## src/rtl/encoder16to4_pkg.sv

```systemverilog
// Shared sizes and FSM state type for the 16-line sequential priority encoder.
package encoder16to4_pkg;

    localparam int N_LINES = 16;
    localparam int CODE_W  = 4;
    localparam int CNT_W   = 5;

    typedef enum logic [0:0] {
        IDLE = 1'b0,
        OUT  = 1'b1
    } state_t;

endpackage

```

## src/rtl/lowest_set16.sv

```systemverilog
// Combinational priority pick: index of the lowest set bit plus an any-set flag.
module lowest_set16
    import encoder16to4_pkg::*;
(
    input  logic [N_LINES-1:0] req,
    output logic [CODE_W-1:0]  idx,
    output logic               any
);

    // Scan from the top down so the last hit written is the lowest index.
    always_comb begin
        idx = '0;
        any = 1'b0;
        for (int k = N_LINES - 1; k >= 0; k--) begin
            if (req[k]) begin
                idx = CODE_W'(k);
                any = 1'b1;
            end
        end
    end

endmodule

```

## src/rtl/encoder16to4_seq.sv

```systemverilog
// Sequential 16-to-4 encoder: latches requests into a pending set and serves
// them one code at a time, lowest index first, under a valid/ready handshake.
//
//   state | meaning
//   IDLE  | nothing pending; valid=0, code=0
//   OUT   | code holds a served index; valid=1, waiting for ready
module encoder16to4_seq
    import encoder16to4_pkg::*;
(
    input  logic               clk,
    input  logic               rst_n,
    input  logic [N_LINES-1:0] i,
    input  logic               en,
    input  logic               ready,
    input  logic               clr_ovf,
    output logic               valid,
    output logic [CODE_W-1:0]  code,
    output logic [CNT_W-1:0]   pend_cnt,
    output logic               ovf
);

    state_t              state;
    logic [N_LINES-1:0]  pend;
    logic [N_LINES-1:0]  arrivals;
    logic [N_LINES-1:0]  clr_mask;
    logic [N_LINES-1:0]  p_next;
    logic                accept;
    logic                ovf_hit;
    logic [CNT_W-1:0]    cnt_next;
    logic [CODE_W-1:0]   pick_idx;
    logic                pick_any;

    // An arrival on the line being cleared re-arms it and is not an overflow.
    always_comb begin
        arrivals = en ? i : '0;
        accept   = (state == OUT) && ready;
        clr_mask = accept ? (N_LINES'(1) << code) : '0;
        p_next   = (pend & ~clr_mask) | arrivals;
        ovf_hit  = |(arrivals & pend & ~clr_mask);
        cnt_next = '0;
        for (int k = 0; k < N_LINES; k++) begin
            cnt_next = cnt_next + CNT_W'(p_next[k]);
        end
    end

    lowest_set16 u_pick (
        .req (p_next),
        .idx (pick_idx),
        .any (pick_any)
    );

    always_ff @(posedge clk) begin
        if (!rst_n) begin
            state    <= IDLE;
            pend     <= '0;
            code     <= '0;
            pend_cnt <= '0;
            ovf      <= 1'b0;
        end else begin
            pend     <= p_next;
            pend_cnt <= cnt_next;
            if (ovf_hit) begin
                ovf <= 1'b1;
            end else if (clr_ovf) begin
                ovf <= 1'b0;
            end
            case (state)
                IDLE: begin
                    if (pick_any) begin
                        state <= OUT;
                        code  <= pick_idx;
                    end
                end
                OUT: begin
                    // Without ready the presented code is frozen, even if a lower line arrives.
                    if (accept) begin
                        if (pick_any) begin
                            code <= pick_idx;
                        end else begin
                            state <= IDLE;
                            code  <= '0;
                        end
                    end
                end
                default: begin
                    state <= IDLE;
                    code  <= '0;
                end
            endcase
        end
    end

    assign valid = (state == OUT);

endmodule

```

## config.mk

```make
export PLATFORM = asap7
export DESIGN_NAME = encoder16to4_seq
export DESIGN_NICKNAME = d
export VERILOG_FILES = /design/src/rtl/encoder16to4_pkg.sv /design/src/rtl/lowest_set16.sv /design/src/rtl/encoder16to4_seq.sv
export SDC_FILE = /design/constraint.sdc
export NUM_CORES = 1
export LEC_CHECK = 0
export BUFFER_PORTS_ARGS = -buffer_cell BUFx2_ASAP7_75t_R
export CAP_MARGIN = 20
export CORE_MARGIN = 1
export CORE_UTILIZATION = 58
export CORNER = TC
export CTS_CLUSTER_DIAMETER = 8
export DETAILED_ROUTE_END_ITERATION = 12
export PLACE_DENSITY_LB_ADDON = 0.12
export SLEW_MARGIN = 30
export SYNTH_ARGS = -nofsm -noshare
export SYNTH_HDL_FRONTEND = slang
export SYNTH_SLANG_ARGS = --single-unit
```

## constraint.sdc

```tcl
# times in ps, capacitances in fF
create_clock -name clk -period 860 [get_ports clk]
set_input_delay 172 -clock clk [delete_from_list [all_inputs] [get_ports clk]]
set_output_delay 172 -clock clk [all_outputs]
set_load 5 [all_outputs]
```

## asap7_excerpts/config.mk

```make
# Some lines of asap7/config.mk
# A value set with ?= is a default, which the design's own settings replace.
export DONT_USE_CELLS          = *x1p*_ASAP7* *xp*_ASAP7*
export DONT_USE_CELLS          += SDF* ICG*
export PLACE_DENSITY ?= 0.60
export MIN_ROUTING_LAYER       ?= M2
export MIN_CLK_ROUTING_LAYER   ?= M4
export MAX_ROUTING_LAYER       ?= M7
```

## asap7_excerpts/tech.lef

```lef
# Some lines of asap7/lef/asap7_tech_1x_201209.lef
LAYER M2
  TYPE ROUTING ;
  DIRECTION HORIZONTAL ;
  WIDTH 0.018 ;
  PITCH 0.045 0.036 ;
END M2
LAYER M3
  TYPE ROUTING ;
  DIRECTION VERTICAL ;
  PITCH 0.036 ;
  WIDTH 0.018 ;
END M3
LAYER M4
  TYPE ROUTING ;
  DIRECTION HORIZONTAL ;
  PITCH 0.048 ;
  WIDTH 0.024 ;
END M4
LAYER M5
  TYPE ROUTING ;
  DIRECTION VERTICAL ;
  PITCH 0.048 ;
  WIDTH 0.024 ;
END M5
LAYER M6
  TYPE ROUTING ;
  DIRECTION HORIZONTAL ;
  PITCH 0.064 ;
  WIDTH 0.032 ;
END M6
LAYER M7
  TYPE ROUTING ;
  DIRECTION VERTICAL ;
  PITCH 0.064 ;
  WIDTH 0.032 ;
  TYPE ROUTING ;
  DIRECTION VERTICAL ;
END M7
# Some lines of asap7/lef/asap7sc7p5t_28_R_1x_220121a.lef
SITE asap7sc7p5t
  CLASS CORE ;
  SIZE 0.054 BY 0.270 ;
END asap7sc7p5t
```

## asap7_excerpts/setRC.tcl

```tcl
# Some lines of asap7/setRC.tcl
# kohm/um and fF/um, for estimates until the routed wires are extracted.
set_layer_rc -layer M2 -resistance 4.62311E-02 -capacitance 1.84542E-01
set_layer_rc -layer M3 -resistance 3.63251E-02 -capacitance 1.53955E-01
set_layer_rc -layer M4 -resistance 2.03083E-02 -capacitance 1.89434E-01
set_layer_rc -layer M5 -resistance 1.93005E-02 -capacitance 1.71593E-01
set_layer_rc -layer M6 -resistance 1.18619E-02 -capacitance 1.76146E-01
set_layer_rc -layer M7 -resistance 1.25311E-02 -capacitance 1.47030E-01
set_wire_rc -signal -resistance 3.23151E-02 -capacitance 1.73323E-01
set_wire_rc -clock -resistance 5.13971E-02 -capacitance 1.44549E-01
```

## asap7_excerpts/cells.lib

```liberty
/* Parts of the Liberty data used for synthesis and timing (excerpt, values as in the source).
   Cells: for some kinds of gate, the type with the most total area after synthesis of run 1. Some
   cells of the worst setup path after layout of run 1 are included. Some of that path's arcs have
   their delay table, in full. Of an arc's conditions, only those that set its delay on the path are
   kept. All files have the units and conditions of the first. Other cells, attributes and tables
   are omitted. */
/* asap7/lib/NLDM/asap7sc7p5t_SEQ_RVT_TT_nldm_220123.lib */
library (asap7sc7p5t_SEQ_RVT_TT_nldm_220123) {
  delay_model : table_lookup;
  capacitive_load_unit (1,ff);
  leakage_power_unit : "1pW";
  time_unit : "1ps";
  voltage_unit : "1V";
  input_threshold_pct_fall : 50;
  input_threshold_pct_rise : 50;
  nom_temperature : 25;
  nom_voltage : 0.7;
  output_threshold_pct_fall : 50;
  output_threshold_pct_rise : 50;
  slew_lower_threshold_pct_fall : 10;
  slew_lower_threshold_pct_rise : 10;
  slew_upper_threshold_pct_fall : 90;
  slew_upper_threshold_pct_rise : 90;
  operating_conditions (PVT_0P7V_25C) {
    process : 1;
    temperature : 25;
    voltage : 0.7;
  }
  cell (DFFHQNx1_ASAP7_75t_R) {
    area : 0.2916;
    leakage_power () {
      value : 229.737;
    }
    pin (QN) {
      direction : output;
      function : "IQN";
    }
    pin (CLK) {
      direction : input;
      capacitance : 0.474736;
      rise_capacitance : 0.474467;
      fall_capacitance : 0.474736;
    }
    pin (D) {
      direction : input;
      capacitance : 0.558822;
      rise_capacitance : 0.558822;
      fall_capacitance : 0.555706;
    }
    ff (IQN,IQNN) {
      clocked_on : "CLK";
      next_state : "!D";
    }
  }
}
/* asap7/lib/NLDM/asap7sc7p5t_SIMPLE_RVT_TT_nldm_211120.lib.gz */
library (asap7sc7p5t_SIMPLE_RVT_TT_nldm_211120) {
  lu_table_template (delay_template_7x7_x1) {
    variable_1 : input_net_transition;
    variable_2 : total_output_net_capacitance;
  }
  cell (AND2x2_ASAP7_75t_R) {
    area : 0.08748;
    pin (Y) {
      direction : output;
      function : "(A * B)";
      timing () {
        related_pin : "B";
        timing_sense : positive_unate;
        timing_type : combinational;
        cell_rise (delay_template_7x7_x1) {
          index_1 ("5, 10, 20, 40, 80, 160, 320");
          index_2 ("1.44, 2.88, 5.76, 11.52, 23.04, 46.08, 92.16");
          values ( \
            "19.3874, 22.9997, 29.2926, 41.028, 63.9819, 109.645, 200.823", \
            "21.042, 24.6474, 30.9179, 42.684, 65.5665, 111.298, 202.421", \
            "24.0901, 27.6689, 33.958, 45.7099, 68.6626, 114.338, 205.529", \
            "29.1856, 32.8519, 39.2134, 50.9233, 73.883, 119.549, 210.757", \
            "35.9253, 39.6315, 46.0417, 57.8838, 80.9535, 126.654, 217.862", \
            "44.7857, 48.6958, 55.1477, 66.9493, 90.0904, 136.087, 227.247", \
            "55.5272, 59.9823, 66.7524, 78.5316, 101.355, 147.208, 238.648" \
          );
        }
      }
    }
    pin (A) {
      direction : input;
      capacitance : 0.483326;
      rise_capacitance : 0.483326;
      fall_capacitance : 0.470103;
    }
    pin (B) {
      direction : input;
      capacitance : 0.526322;
      rise_capacitance : 0.526025;
      fall_capacitance : 0.526322;
    }
  }
  cell (FAx1_ASAP7_75t_R) {
    area : 0.20412;
    leakage_power () {
      value : 212.189;
    }
    pin (CON) {
      direction : output;
      function : "(!A * !B) + (!A * !CI) + (!B * !CI)";
    }
    pin (SN) {
      direction : output;
      function : "(A * B * !CI) + (A * !B * CI) + (!A * B * CI) + (!A * !B * !CI)";
    }
    pin (A) {
      direction : input;
      capacitance : 1.82696;
      rise_capacitance : 1.82329;
      fall_capacitance : 1.82696;
    }
    pin (B) {
      direction : input;
      capacitance : 1.99671;
      rise_capacitance : 1.99586;
      fall_capacitance : 1.99671;
    }
    pin (CI) {
      direction : input;
      capacitance : 1.49446;
      rise_capacitance : 1.4923;
      fall_capacitance : 1.49446;
    }
  }
  cell (MAJx2_ASAP7_75t_R) {
    area : 0.13122;
    pin (Y) {
      direction : output;
      function : "(A * B) + (A * C) + (B * C)";
      timing () {
        related_pin : "C";
        timing_sense : positive_unate;
        timing_type : combinational;
        when : "(!A * B)";
        cell_fall (delay_template_7x7_x1) {
          index_1 ("5, 10, 20, 40, 80, 160, 320");
          index_2 ("1.44, 2.88, 5.76, 11.52, 23.04, 46.08, 92.16");
          values ( \
            "27.1026, 30.654, 36.5086, 46.7065, 65.8418, 103.434, 178.365", \
            "28.7274, 32.2831, 38.1369, 48.3379, 67.4714, 105.066, 179.999", \
            "31.6061, 35.1627, 41.0159, 51.2183, 70.3566, 107.958, 182.889", \
            "36.8218, 40.3671, 46.2383, 56.4334, 75.5673, 113.171, 188.101", \
            "44.6411, 48.3506, 54.463, 64.8294, 84.0649, 121.66, 196.604", \
            "55.4399, 59.5234, 65.8787, 76.5576, 95.9765, 133.694, 208.677", \
            "70.453, 75.0153, 81.9651, 93.1067, 112.764, 150.518, 225.639" \
          );
        }
      }
    }
    pin (A) {
      direction : input;
      capacitance : 0.597618;
      rise_capacitance : 0.597254;
      fall_capacitance : 0.597618;
    }
    pin (B) {
      direction : input;
      capacitance : 1.12771;
      rise_capacitance : 1.11877;
      fall_capacitance : 1.12771;
    }
    pin (C) {
      direction : input;
      capacitance : 0.95901;
      rise_capacitance : 0.95901;
      fall_capacitance : 0.958178;
    }
  }
  cell (NAND2x1_ASAP7_75t_R) {
    area : 0.08748;
    leakage_power () {
      value : 91.2355;
    }
    pin (Y) {
      direction : output;
      function : "(!A) + (!B)";
    }
    pin (A) {
      direction : input;
      capacitance : 0.990183;
      rise_capacitance : 0.990183;
      fall_capacitance : 0.953971;
    }
    pin (B) {
      direction : input;
      capacitance : 0.990331;
      rise_capacitance : 0.988843;
      fall_capacitance : 0.990331;
    }
  }
  cell (NOR2x1_ASAP7_75t_R) {
    area : 0.08748;
    leakage_power () {
      value : 82.0628;
    }
    pin (Y) {
      direction : output;
      function : "(!A * !B)";
      timing () {
        related_pin : "B";
        timing_sense : negative_unate;
        timing_type : combinational;
        cell_fall (delay_template_7x7_x1) {
          index_1 ("5, 10, 20, 40, 80, 160, 320");
          index_2 ("0.72, 1.44, 2.88, 5.76, 11.52, 23.04, 46.08");
          values ( \
            "7.43746, 9.9339, 14.7059, 24.0768, 42.7838, 80.1094, 154.764", \
            "9.06089, 11.5417, 16.4448, 25.7787, 44.5342, 81.8424, 156.466", \
            "11.6821, 14.8341, 19.867, 29.299, 48.0189, 85.2409, 159.968", \
            "15.2783, 19.5744, 26.2043, 36.3938, 55.0684, 92.5107, 166.811", \
            "20.1884, 25.9605, 35.1044, 48.7026, 69.7167, 107.044, 181.205", \
            "26.9752, 34.8514, 47.2917, 66.0905, 94.0984, 135.964, 210.14", \
            "36.3657, 47.0843, 63.6853, 89.4632, 127.108, 184.665, 268.804" \
          );
        }
      }
    }
    pin (A) {
      direction : input;
      capacitance : 1.00136;
      rise_capacitance : 0.963743;
      fall_capacitance : 1.00136;
    }
    pin (B) {
      direction : input;
      capacitance : 1.01718;
      rise_capacitance : 1.01718;
      fall_capacitance : 1.01471;
    }
  }
}
```

-- Use of the excerpt's cells after synthesis of run 1
- instances and area (cell type ; count ; area of all instances (um2)):
    DFFHQNx1 ; 27 ; 7.873
    FAx1 ; 10 ; 2.041
    NAND2x1 ; 23 ; 2.012
    NOR2x1 ; 20 ; 1.750
    AND2x2 ; 16 ; 1.400
    MAJx2 ; 2 ; 0.262
    other types (33) ; 144 ; 14.143
    total ; 242 ; 29.481

-- Cell delays on the worst setup path of the routed design of run 1
Loads are pin plus wire capacitance. Wire resistance can move a delay away from a plain table lookup.
- path kind: in2reg
- arrival at the input port: 172.0 ps
- arcs (cell type ; arc ; transitions ; input wire delay (ps) ; slew at the input (ps) ; fanout ; output load (fF) ; arc delay (ps) ; arrival at the output (ps)):
    BUFx2 ; A to Y ; rise to rise ; 0.0 ; 0.1 ; 15 ; 10.44 ; 32.9 ; 204.9
    AND2x4 ; B to Y ; rise to rise ; 0.9 ; 52.9 ; 5 ; 3.48 ; 30.9 ; 236.7
    AND5x1 ; E to Y ; rise to rise ; 0.6 ; 14.6 ; 1 ; 1.40 ; 44.5 ; 281.8
    NOR2x1 ; B to Y ; rise to fall ; 0.2 ; 22.6 ; 2 ; 1.26 ; 14.6 ; 296.6
    AO21x2 ; B to Y ; fall to fall ; 0.1 ; 16.5 ; 3 ; 3.66 ; 33.2 ; 329.9
    INVx4 ; A to Y ; fall to rise ; 0.3 ; 19.5 ; 5 ; 4.86 ; 13.3 ; 343.5
    FAx1 ; A to CON ; rise to fall ; 0.6 ; 16.6 ; 2 ; 1.43 ; 22.0 ; 366.1
    FAx1 ; CON to SN ; fall to rise ; 0.0 ; 33.2 ; 1 ; 0.70 ; 19.8 ; 385.9
    INVx1 ; A to Y ; rise to fall ; 0.1 ; 35.5 ; 1 ; 1.52 ; 17.1 ; 403.1
    FAx1 ; CI to CON ; fall to rise ; 0.1 ; 18.9 ; 2 ; 1.33 ; 27.8 ; 430.9
    FAx1 ; CON to SN ; rise to fall ; 0.0 ; 44.7 ; 1 ; 0.69 ; 18.7 ; 449.6
    INVx1 ; A to Y ; fall to rise ; 0.1 ; 28.3 ; 1 ; 2.21 ; 20.9 ; 470.6
    FAx1 ; B to SN ; rise to fall ; 0.2 ; 26.4 ; 1 ; 1.68 ; 61.3 ; 532.1
    FAx1 ; CI to CON ; fall to rise ; 0.1 ; 55.6 ; 2 ; 2.03 ; 44.8 ; 577.1
    FAx1 ; CON to SN ; rise to fall ; 0.0 ; 61.3 ; 2 ; 1.76 ; 29.1 ; 606.1
    OR2x2 ; A to Y ; fall to fall ; 0.1 ; 57.8 ; 2 ; 1.76 ; 35.7 ; 642.0
    MAJx2 ; C to Y ; fall to fall ; 0.1 ; 13.4 ; 1 ; 1.07 ; 28.8 ; 670.8
    MAJx2 ; C to Y ; fall to fall ; 0.1 ; 11.9 ; 1 ; 0.88 ; 27.9 ; 698.8
    XNOR2x2 ; B to Y ; fall to rise ; 0.1 ; 11.1 ; 1 ; 0.54 ; 28.0 ; 726.9
    AND2x2 ; B to Y ; rise to rise ; 0.0 ; 8.8 ; 1 ; 0.66 ; 18.7 ; 745.5
- arrival: 745.6 ps
- data required time: 902.5 ps
- setup slack: 156.9 ps

==> results of run 1 <==
## power by group through the flow
stage / clock network [mW] / registers [mW] / logic [mW]
6_report: 0.0203 / 0.0470 / 0.0873
5_1_grt: 0.0213 / 0.0472 / 0.0910
4_1_cts: 0.0202 / 0.0470 / 0.0877
3_5_place_dp: 0 / 0.0487 / 0.0875
3_3_place_gp: 0 / 0.0486 / 0.0868
2_1_floorplan: 0 / 0.0479 / 0.0810
## layer usage
layer	track usage, %	vias to the layer above	part of all wire, %
M5	3.50	2	4.6
M4	1.58	28	7.7
M7	0	-	0
M2	20.1	1132	39
M3	16.3	126	48
M6	0	0	0
M1	-	836	-
## worst max path at each step
stage | startpoint | to | depth (start not counted)
2_1_floorplan | en | pend_cnt[3] | 14
3_3_place_gp | ready | pend_cnt[3] | 17
3_5_place_dp | ready | pend_cnt[3] | 17
4_1_cts | ready | pend_cnt[3] | 17
5_1_grt | ready | pend_cnt[3] | 17
6_report | ready | pend_cnt[3] | 17
## flip-flops by register name (all words and copies together) (netlist names)
register / cells
code: 4
ovf: 1
pend: 16
pend_cnt: 5
valid: 1
## worst reg2reg max path: cells and delay by family, from the launching register on
family | cells | stage delay [ps]
adder cells (fa/ha/maj) | 6 | 332
XOR/XNOR | 1 | 28
AND/OR/NAND/NOR | 5 | 148
flip-flops | 1 | 96
buffers and inverters | 1 | 18
AO/OA/AOI/OAI | 1 | 35
## kinds of logic after synthesis
kind of cell | after synthesis | share of synthesized area [%]
AND/OR/NAND/NOR | 106 | 35.2
AO/OA/AOI/OAI | 43 | 15.8
buffers and inverters | 48 | 11.2
flip-flops | 27 | 26.7
adder cells (fa/ha/maj) | 12 | 7.81
XOR/XNOR | 6 | 3.26
## stage by stage
stage	setup WS [ps]	instance area [um2]
after floorplan	156	29.5
after global placement	111	31.7
after detailed placement	96.9	31.7
after CTS	157	32.1
after global routing	139	32.1
final	157	32.1
## cell type report
class	instances	area, um2	share of cell area (%)
clock buffer	4	0.423	1.32
inverter	34	1.68	5.22
multi-input combinational	167	18.3	56.9
sequential	27	7.87	24.5
tap	52	1.52	4.72
timing repair buffer	32	2.35	7.30
## synthesized netlist by cell type (all sizes together)
| cell | n | area, um2 |
|---|---|---|
| OA21 | 14 | 1.43 |
| FA | 10 | 2.04 |
| AO22 | 1 | 0.131 |
| INV | 34 | 1.68 |
| DFFHQN | 27 | 7.87 |
| AO21 | 12 | 1.06 |
| AO32 | 2 | 0.233 |
| NOR3 | 1 | 0.160 |
| AO31 | 1 | 0.233 |
| OR2 | 3 | 0.262 |
| NAND2 | 23 | 2.01 |
| NOR2 | 21 | 1.90 |
| XNOR2 | 4 | 0.642 |
| AND5 | 10 | 1.52 |
| XOR2 | 2 | 0.321 |
| OAI21 | 5 | 0.583 |
| AND3 | 10 | 0.875 |
| OR5 | 2 | 0.233 |
| AND4 | 11 | 1.17 |
| MAJ | 2 | 0.262 |
| AO221 | 1 | 0.146 |
| OR3 | 8 | 0.700 |
| OA211 | 3 | 0.350 |
| AND2 | 17 | 1.55 |
| AOI21 | 3 | 0.350 |
| OAI22 | 1 | 0.146 |
| BUF | 14 | 1.63 |
==> summary.txt, run 1 <==
STA
  • Setup total negative slack: 0 ps
  • Slew headroom: approximately half
  • Worst slew pin tran: 156 ps
  • Tcrit/Tclk final: slightly above 80%
  • # setup viols final: 0
  • Fin. max-slew vios: 0
  • Minimum clock period: between 700 and 800 ps
  • Hold WS: about 80 ps
  • Max Clock Freq: about 1400 MHz
  • Clock skew: around 5.6 ps
  • RSZ-0062 raised after global routing: false
  • Endpoints failing hold: 0

Pwr
  • Sequential share of power: between 30 and 40%
  • Internal power: ~96 uW
  • Sw power: just under 60 uW
  • Pwr Density: around 4800 nW/um2
  • Sw Ratio: around two fifths
  • Total power draw: between 150 and 200 uW
  • Max IR drop VDD: 0.993 mV
  • Pleak: roughly 24 nW
  • Clock share of power: a little over an eighth
  • Comb power frac: 56.5%

Floorplanning
  • Num ports: 32
  • Die X: between 9 and 10 um
  • Core region area: between 40 and 50 um2
  • # rows: 26
  • Die ar.: around 83 um2
  • Die Span Y: between 9 and 10 um
  • Initial Utilization: ~59%

Cells and area
  • Layout cell share with drive strength beyond 1: 36.0%
  • Area growth, synth to finish: 9.00%
  • Most frequent cells in the layout: BUFx2, INVx1, DFFHQNx1, NAND2x1, NOR2x1
  • Commonest non-fill, non-tap cell in the layout: BUFx2
  • Diodes inserted: 0
  • Post-Layout Cell Count: between 300 and 400
  • Final core utilization: 64.7%
  • Post-layout nets: between 200 and 300
  • Fill count: around 310

CTS
  • Clock root cell: BUFx2
  • Clock Sinks: 27
  • CTS Buf Count: 3
  • Maximum root-to-sink buffer count: 2
  • Clock latency on the worst-skew pair: about 53 ps
  • Worst-path clk slew: about 50 ps
  • PostCTS Resize Cnt: 0
  • Post-CTS Hold Buffers: 0
  • Post CTS Setup Buffer Count: 0
  • H-tree levels: 1
  • TritonCTS clock tree: built

Placed design
  • # placed instances: 312
  • Port Buffers: 31
  • GPL Wtd Cong: between 0.5 and 0.6
  • Post-DP HPWL: 465 um

Synthesis
  • Yosys reg bits: 27
  • Cell count after synthesis: ~240
  • Synth Warn #: 1
  • Mean Syn Cell Area: around 0.12 um2
  • Mapped cell area: 29.5 um2
  • Seq/Total Area, Yosys: between 20% and 30%
  • Netlist cell types: 39
  • Syn nets: ~270

Worst setup path
  • R2R Path Start: valid
  • Worst-path cell chain: BUFx2 -> AND2x4 -> AND5x1 -> NOR2x1 -> AO21x2 -> INVx4 -> FAx1 -> INVx1 -> FAx1 -> INVx1 -> FAx1 -> FAx1 -> OR2x2 -> MAJx2 -> MAJx2 -> XNOR2x2 -> AND2x2
  • Buf/Inv on CP: 4
  • Critical Path End Type: flop
  • Arr. time, crit path: ~750 ps
  • Setup CP Type: in2reg
  • Data required, critical path: between 900 and 1000 ps
  • Max incr delay on CP: ~74 ps
  • CP delay by family, top: adder cells
  • Critical Path Fanout Max: 15
  • FF-to-FF End: pend_cnt[3]
  • Reg2reg path depth: 14
  • Flop-to-flop setup slack: about 200 ps
  • Slowest CP cell: FAx1
  • Most frequent CP cell: FAx1
  • Setup crit start kind: input pin

Drt
  • Via density: between 6 and 7
  • DRT Wirelength: around 570 um
  • WL M4: approximately 44 um
  • DR iter-0 viols: 55
  • Via count: between 2000 and 2500
  • M3 wire len: 275 um
  • Wl on M2: 222 um
  • Routed Antenna Nets: 0
  • WL/cell: about 1.8 um
  • Remaining DRCs: 0
  • Pre-Repair DR Iteration Count: 4

Job
  • Max cap viols: 0

Min path
  • Hold path cells: 2
  • Worst min path class: reg2reg
  • Hold path endpoint: pend[9]
  • Worst hold start: pend[9]

Global routing
  • Largest net degree at the start of global routing: 17
  • GRT overflow: 0
  • Global-route wire length before repair: about 910 um
  • Vias in the first global route: roughly 1900
  • Tot GR Track Use: under 10%

Outcome
  • Status: finished, final reports clean
Power figures use the tool's default switching activity.
==> run 2: changes to the inputs <==
CORE_UTILIZATION = 52   (was 58)
clock period = 570 ps   (was 860 ps; I/O delays follow)
==> run 2 against run 1 <==
The run now ends with negative setup slack unresolved; largest cell class unchanged; worst hold slack better by 1.5 ps; critical endpoint unchanged; die area is 9.0% higher; global-route usage is 0.87 points higher; clock power is 51% higher; largest power group unchanged.
==> summary.txt, run 2 (synthesized netlist as in run 1, its figures left out) <==
Outcome
  • Status: complete, but fails checks
  • Violated checks: negative setup slack

STA
  • Endpoints failing hold: 0 (unchanged)
  • Worst slew pin tran: 159 ps (+2.48 ps)
  • Minimum clock period: ~610 ps
  • Setup total negative slack: -94.0 ps (-94.0 ps)
  • Slew headroom: 50.3% (-0.78 points)
  • Hold WS: 82.2 ps (+1.45 ps)
  • Fin. max-slew vios: 0 (unchanged)
  • Max Clock Freq: around 1700 MHz
  • Clock skew: 5.24 ps (-0.338 ps)
  • # setup viols final: 4 (+4)
  • Final setup margin: -35.6 ps (-193 ps)
  • Tcrit/Tclk final: 106%
  • RSZ-0062 raised after global routing: true

Drt
  • WL M4: 55 um (+25%)
  • Wl on M2: 246 um (+11%)
  • M3 wire len: 325 um (+18%)
  • Via count: 2356 (+11%)
  • Pre-Repair DR Iteration Count: 4 (unchanged)
  • Remaining DRCs: 0 (unchanged)
  • Routed Antenna Nets: 0 (unchanged)
  • Via density: 6.38 (-5.0%)
  • WL/cell: 1.75 um (-2.6%)
  • DRT Wirelength: 647 um (+14%)
  • DR iter-0 viols: 43 (-22%)

Cells and area
  • Final core utilization: 68.4% (+3.7 points)
  • Largest Register: pend
  • Footprint of the multi-input gates: 18.6 um2 (+1.7%)
  • Post-Layout Cell Count: 369 (+17%)
  • Diodes inserted: 0 (unchanged)
  • FF+latch area: 7.89 um2 (+0.19%)
  • Layout cell share with drive strength beyond 1: 48.6% (+13 points)
  • Most frequent cells in the layout: BUFx3, BUFx2, INVx1, DFFHQNx1, NAND2x1
  • Max reg flops: 16 (unchanged)
  • Commonest non-fill, non-tap cell in the layout: BUFx3
  • Fill count: 325 (+4.5%)
  • Area growth, synth to finish: 26.1%
  • Post-layout nets: 347 (+17%)
  • Top flop regs: pend (16), pend_cnt (5), code (4)

CTS
  • TritonCTS clock tree: built
  • CTS Buf Count: 3 (unchanged)
  • Post-CTS Hold Buffers: 0 (unchanged)
  • Clock root cell: BUFx2
  • Clock latency on the worst-skew pair: 53 ps (about the same)
  • Worst-path clk slew: 49 ps (about the same)
  • Maximum root-to-sink buffer count: 2 (unchanged)
  • Clock Sinks: 27 (unchanged)
  • H-tree levels: 1 (unchanged)

Floorplanning
  • Num ports: 32 (unchanged)
  • # rows: 27 (+3.8%)
  • Core region area: 54.3 um2 (+9.4%)
  • Die X: 9.53 um (+4.4%)
  • Die ar.: 90.8 um2 (+9.0%)
  • Die Span Y: 9.53 um (+4.4%)
  • Initial Utilization: 54.3% (-5.1 points)

Worst setup path
  • Worst-path cell chain: BUFx6f -> AND2x4 -> AND4x1 -> NOR2x1 -> AO21x1 -> INVx2 -> FAx1 -> INVx1 -> FAx1 -> INVx1 -> FAx1 -> FAx1 -> OR2x2 -> MAJx2 -> MAJx2 -> XNOR2x2 -> AND2x2
  • Flop-to-flop setup slack: -36 ps (-233 ps)
  • Max incr delay on CP: 68 ps (-6 ps)
  • Setup CP Type: reg2reg
  • Critical Path Fanout Max: 6 (-9)
  • Most frequent CP cell: FAx1
  • Data required, critical path: 617 ps (-285 ps)
  • Critical Path End Type: flop
  • Setup crit start kind: flop
  • Arr. time, crit path: 653 ps (-93 ps)
  • Slowest CP cell: FAx1

Placed design
  • # placed instances: 353 (+13%)
  • Port Buffers: 31 (unchanged)
  • Post-DP HPWL: 531 um (+14%)
  • GPL Wtd Cong: 0.606 (+7.6%)

Global routing
  • GRT overflow: 0 (unchanged)
  • Largest net degree at the start of global routing: 18 (+1)
  • Global-route wire length before repair: 1050 um (+15%)
  • Tot GR Track Use: 9.39% (+0.87 points)
  • Vias in the first global route: 2332 (+20%)

Pwr
  • Max IR drop VDD: 1.80 mV (+81%)
  • Sequential share of power: 28.0% (-2.4 points)
  • Total power draw: 251 uW (+62%)
  • Pwr Density: 6750 nW/um2 (+40%)
  • Comb power frac: 59.8% (+3.3 points)
  • Clock share of power: 12.3% (-0.8 points)
  • Sw power: 92.9 uW (+58%)
  • Pleak: 31.2 nW (+30%)
  • Sw Ratio: 37.1% (-0.97 points)
  • Internal power: 158 uW (+65%)

Min path
  • Worst min path class: reg2reg

Job
  • Max cap viols: 0 (unchanged)
==> run 2: cell count changes in the layout (fill, tap and decap cells not counted), moves of 2 or more <==
cell / before / now
BUFx6f: 0 / 3
INVx1: 28 / 26
BUFx3: 1 / 49
NAND2x2: 0 / 2
NAND2x1: 23 / 21
INVx2: 3 / 5
==> run 2: area by class of cell <==
type / instances / area share, %
sequential: 27 / 21.2
tap: 54 / 4.24
clock buffer: 4 / 1.14
multi-input combinational: 167 / 50.0
inverter: 34 / 4.59
timing repair buffer: 83 / 18.8
==> run 2: through the flow <==
stage	area, um2	setup slack, ps
after floorplan	29.9	-65.3
after global placement	35.6	-96.9
after detailed placement	35.6	-107
after CTS	36.9	-36.3
after global routing	37.2	-57.7
final	37.2	-35.6
==> run 2: critical path, delay by kind of cell (launching register included) <==
family          cells  cell delay (ps)
fa+ha+maj           6              277
xor+xnor            1               28
compound gates      1               30
flops               1               62
simple gates        5              124
buf+inv             4               75
==> run 2: worst paths after layout <==
kind | from | endpoint | cells past startpoint
worst max-delay path | code[3] | pend_cnt[3] | 17
worst min-delay path | pend[8] | pend[8] | 2
worst min register to register | pend[8] | pend[8] | 2
worst max register to register | code[3] | pend_cnt[3] | 17
==> run 2: per-layer routing <==
layer / up-vias / share of wire [%] / global-route usage (%)
M7: - / 0 / 0
M6: 0 / 0 / 0
M5: 0 / 2.9 / 2.50
M4: 22 / 8.5 / 1.75
M3: 117 / 50 / 19.8
M2: 1280 / 38 / 21.2
M1: 937 / - / -
==> run 2: timing repair <==
| action | in CTS | in global routing |
|---|---|---|
| setup buffers | 8 | 4 |
| pin swaps | 13 | 1 |
| resized for setup | 4 | 0 |
| setup endpoints to repair | 4 | 5 |
| gates cloned | 1 | 0 |
==> run 2: power groups by stage <==
stage / clock (mW) / combinational, mW / sequential (mW)
2_1_floorplan: 0 / 0.124 / 0.0722
3_3_place_gp: 0 / 0.147 / 0.0727
3_5_place_dp: 0 / 0.148 / 0.0728
4_1_cts: 0.0310 / 0.154 / 0.0702
5_1_grt: 0.0324 / 0.157 / 0.0706
6_report: 0.0307 / 0.150 / 0.0702
==> run 3: changes to the inputs <==
SETUP_SLACK_MARGIN = 5.0   (was unset)
clock period = 540 ps   (was 570 ps; I/O delays follow)
==> run 3 against run 2 <==
The flow still finishes with violations (negative setup slack); global-route usage fell by 0.29 points; count of clock-buffer cells in the layout unchanged; routed wire length is 1.1% lower; worst hold slack got worse by 0.15 ps; final area down 2.0%; clock skew shrank 0.29 ps; first-iteration DRC count up 7.0%; power increased by 5.7%; via count decreased by 1.2%; non-clock buffer count is 8 lower; sequential share of layout area up 0.46 points; final cell count shrank 2.2%; largest power group unchanged; highest routed layer unchanged.
==> summary.txt, run 3 (synthesized netlist as in run 1, its figures left out) <==
STA
  • Max Clock Freq: 1650 MHz (-0.15%)
  • Slew headroom: 50.0% (-0.33 points)
  • Tcrit/Tclk final: 112% (+6.1 points)
  • Final setup margin: -66.5 ps (-30.9 ps)
  • Clock skew: 4.95 ps (-0.290 ps)
  • Hold WS: 82.1 ps (-0.150 ps)
  • Worst slew pin tran: 160 ps (+1.06 ps)
  • Minimum clock period: 607 ps (+0.893 ps)
  • Endpoints failing hold: 0 (unchanged)
  • Setup total negative slack: -243 ps (-149 ps)
  • RSZ-0062 raised after global routing: true
  • # setup viols final: 5 (+1)
  • Fin. max-slew vios: 0 (unchanged)

Floorplanning
  • Core region area: 54.3 um2 (unchanged)
  • Die Span Y: 9.53 um (unchanged)
  • Initial Utilization: 54.3% (unchanged)
  • Num ports: 32 (unchanged)
  • Die ar.: 90.8 um2 (unchanged)
  • Die X: 9.53 um (unchanged)
  • # rows: 27 (unchanged)

CTS
  • Maximum root-to-sink buffer count: 2 (unchanged)
  • TritonCTS clock tree: built
  • Clock latency on the worst-skew pair: 53 ps (about the same)
  • CTS Buf Count: 3 (unchanged)
  • Clock Sinks: 27 (unchanged)
  • Worst-path clk slew: 49 ps (about the same)
  • Clock root cell: BUFx2
  • Post-CTS Hold Buffers: 0 (unchanged)
  • H-tree levels: 1 (unchanged)

Worst setup path
  • Arr. time, crit path: 654 ps (about the same)
  • Critical Path End Type: flop
  • Data required, critical path: 587 ps (-30 ps)
  • Reg2reg path depth: 16 (-1)
  • Setup CP Type: reg2reg
  • FF-to-FF End: pend_cnt[3]
  • Most frequent CP cell: FAx1
  • Worst-path cell chain: AND2x4 -> AND4x1 -> NOR2x1 -> AO21x1 -> INVx2 -> FAx1 -> INVx1 -> FAx1 -> INVx1 -> FAx1 -> FAx1 -> OR2x2 -> MAJx2 -> MAJx2 -> XNOR2x2 -> AND2x2
  • Critical Path Fanout Max: 5 (-1)
  • Flop-to-flop setup slack: -67 ps (-31 ps)
  • R2R Path Start: code[3]
  • Setup crit start kind: flop
  • Slowest CP cell: DFFHQNx2
  • Max incr delay on CP: 82 ps (+14 ps)

Cells and area
  • Most frequent cells in the layout: BUFx3, BUFx2, INVx1, DFFHQNx1, NAND2x1
  • Diodes inserted: 0 (unchanged)
  • Area growth, synth to finish: 23.6%
  • Largest Register: pend
  • Layout cell share with drive strength beyond 1: 47.9% (-0.69 points)
  • Commonest non-fill, non-tap cell in the layout: BUFx3
  • Top flop regs: pend (16), pend_cnt (5), code (4)
  • Post-Layout Cell Count: 361 (-2.2%)
  • Final core utilization: 67.1% (-1.3 points)
  • Fill count: 312 (-4.0%)
  • Post-layout nets: 339 (-2.3%)
  • Max reg flops: 16 (unchanged)

Min path
  • Hold path cells: 2 (unchanged)
  • Worst hold start: pend[8]
  • Hold path endpoint: pend[8]
  • Worst min path class: reg2reg

Global routing
  • Vias in the first global route: 2184 (-6.3%)
  • Tot GR Track Use: 9.10% (-0.29 points)
  • Largest net degree at the start of global routing: 17 (-1)
  • Global-route wire length before repair: 1020 um (-2.8%)
  • GRT overflow: 0 (unchanged)

Pwr
  • Pwr Density: 7280 nW/um2 (+7.9%)
  • Max IR drop VDD: 1.98 mV (+10%)
  • Total power draw: 265 uW (+5.7%)
  • Pleak: 30.3 nW (-3.0%)

Drt
  • WL/cell: 1.77 um (+1.1%)
  • Routed Antenna Nets: 0 (unchanged)
  • Remaining DRCs: 0 (unchanged)
  • Pre-Repair DR Iteration Count: 4 (unchanged)
  • Via density: 6.45 (+1.0%)
  • Via count: 2328 (-1.2%)
  • DRT Wirelength: 640 um (-1.1%)
  • DR iter-0 viols: 46 (+7.0%)

Outcome
  • Status: complete, but fails checks
  • Violated checks: negative setup slack

Placed design
  • # placed instances: 354 (+0.28%)
  • GPL Wtd Cong: 0.590 (-2.8%)
  • Post-DP HPWL: 529 um (-0.34%)
  • Port Buffers: 31 (unchanged)

Job
  • Max cap viols: 0 (unchanged)
-- run 3: worst max-delay path by stage --
stage	start	endpoint	slack (ps)	cells past startpoint
final	code[3]	pend_cnt[3]	-67	16
after global routing	code[3]	pend_cnt[3]	-91	16
after CTS	code[3]	pend_cnt[3]	-66	16
after detailed placement	ready	pend_cnt[3]	-128	17
after global placement	ready	pend_cnt[3]	-121	17
after floorplan	ready	pend_cnt[3]	-89	16
-- run 3: final cells by class --
| type | count | area [um2] | share of cell area, % |
|---|---|---|---|
| Timing Repair Buffer | 75 | 6.23 | 17.1 |
| Sequential cell | 27 | 7.90 | 21.7 |
| Multi-Input combinational cell | 167 | 18.6 | 51.0 |
| Inverter | 34 | 1.72 | 4.72 |
| Tap cell | 54 | 1.57 | 4.32 |
| Clock buffer | 4 | 0.423 | 1.16 |
-- run 3: metal layers --
layer  track usage, %  up-vias  part of all wire (%)  routed length, um
M6                  0        0                     0                  0
M3               18.2      137                    48                309
M1                  -      922                     -                  -
M2               21.1     1238                    38                241
M4               1.93       31                   9.8                 63
M5               2.83        0                   3.9                 25
M7                  0        -                     0                  0
-- run 3: stage by stage --
stage	cell area [um2]	setup slack, ps
finish	36.5	-66.5
global route	36.5	-90.6
CTS	36.4	-66.2
detailed placement	35.7	-128
global placement	35.7	-121
floorplan	29.9	-89.3
-- run 3: power by group --
group          leakage [nW]  internal (mW)  switching [mW]  total [mW]
clock                 0.512         0.0136          0.0190      0.0325
combinational          23.5         0.0825          0.0760       0.159
sequential             6.21         0.0705         0.00361      0.0741
-- run 3: worst max-delay path, delay by kind of cell, from the launching register on --
kind / cells / cell delay (ps)
buf+inv: 3 / 50
xor+xnor: 1 / 28
simple gates: 5 / 132
compound gates: 1 / 29
fa+ha+maj: 6 / 276
flops: 1 / 82
-- run 3: repair_timing --
item                       4_1_cts  5_1_grt
hold endpoints to repair         0        0
pin swaps                       12        1
gates resized for setup          4        0
setup endpoints to repair        5        5
setup buffers                    2        2
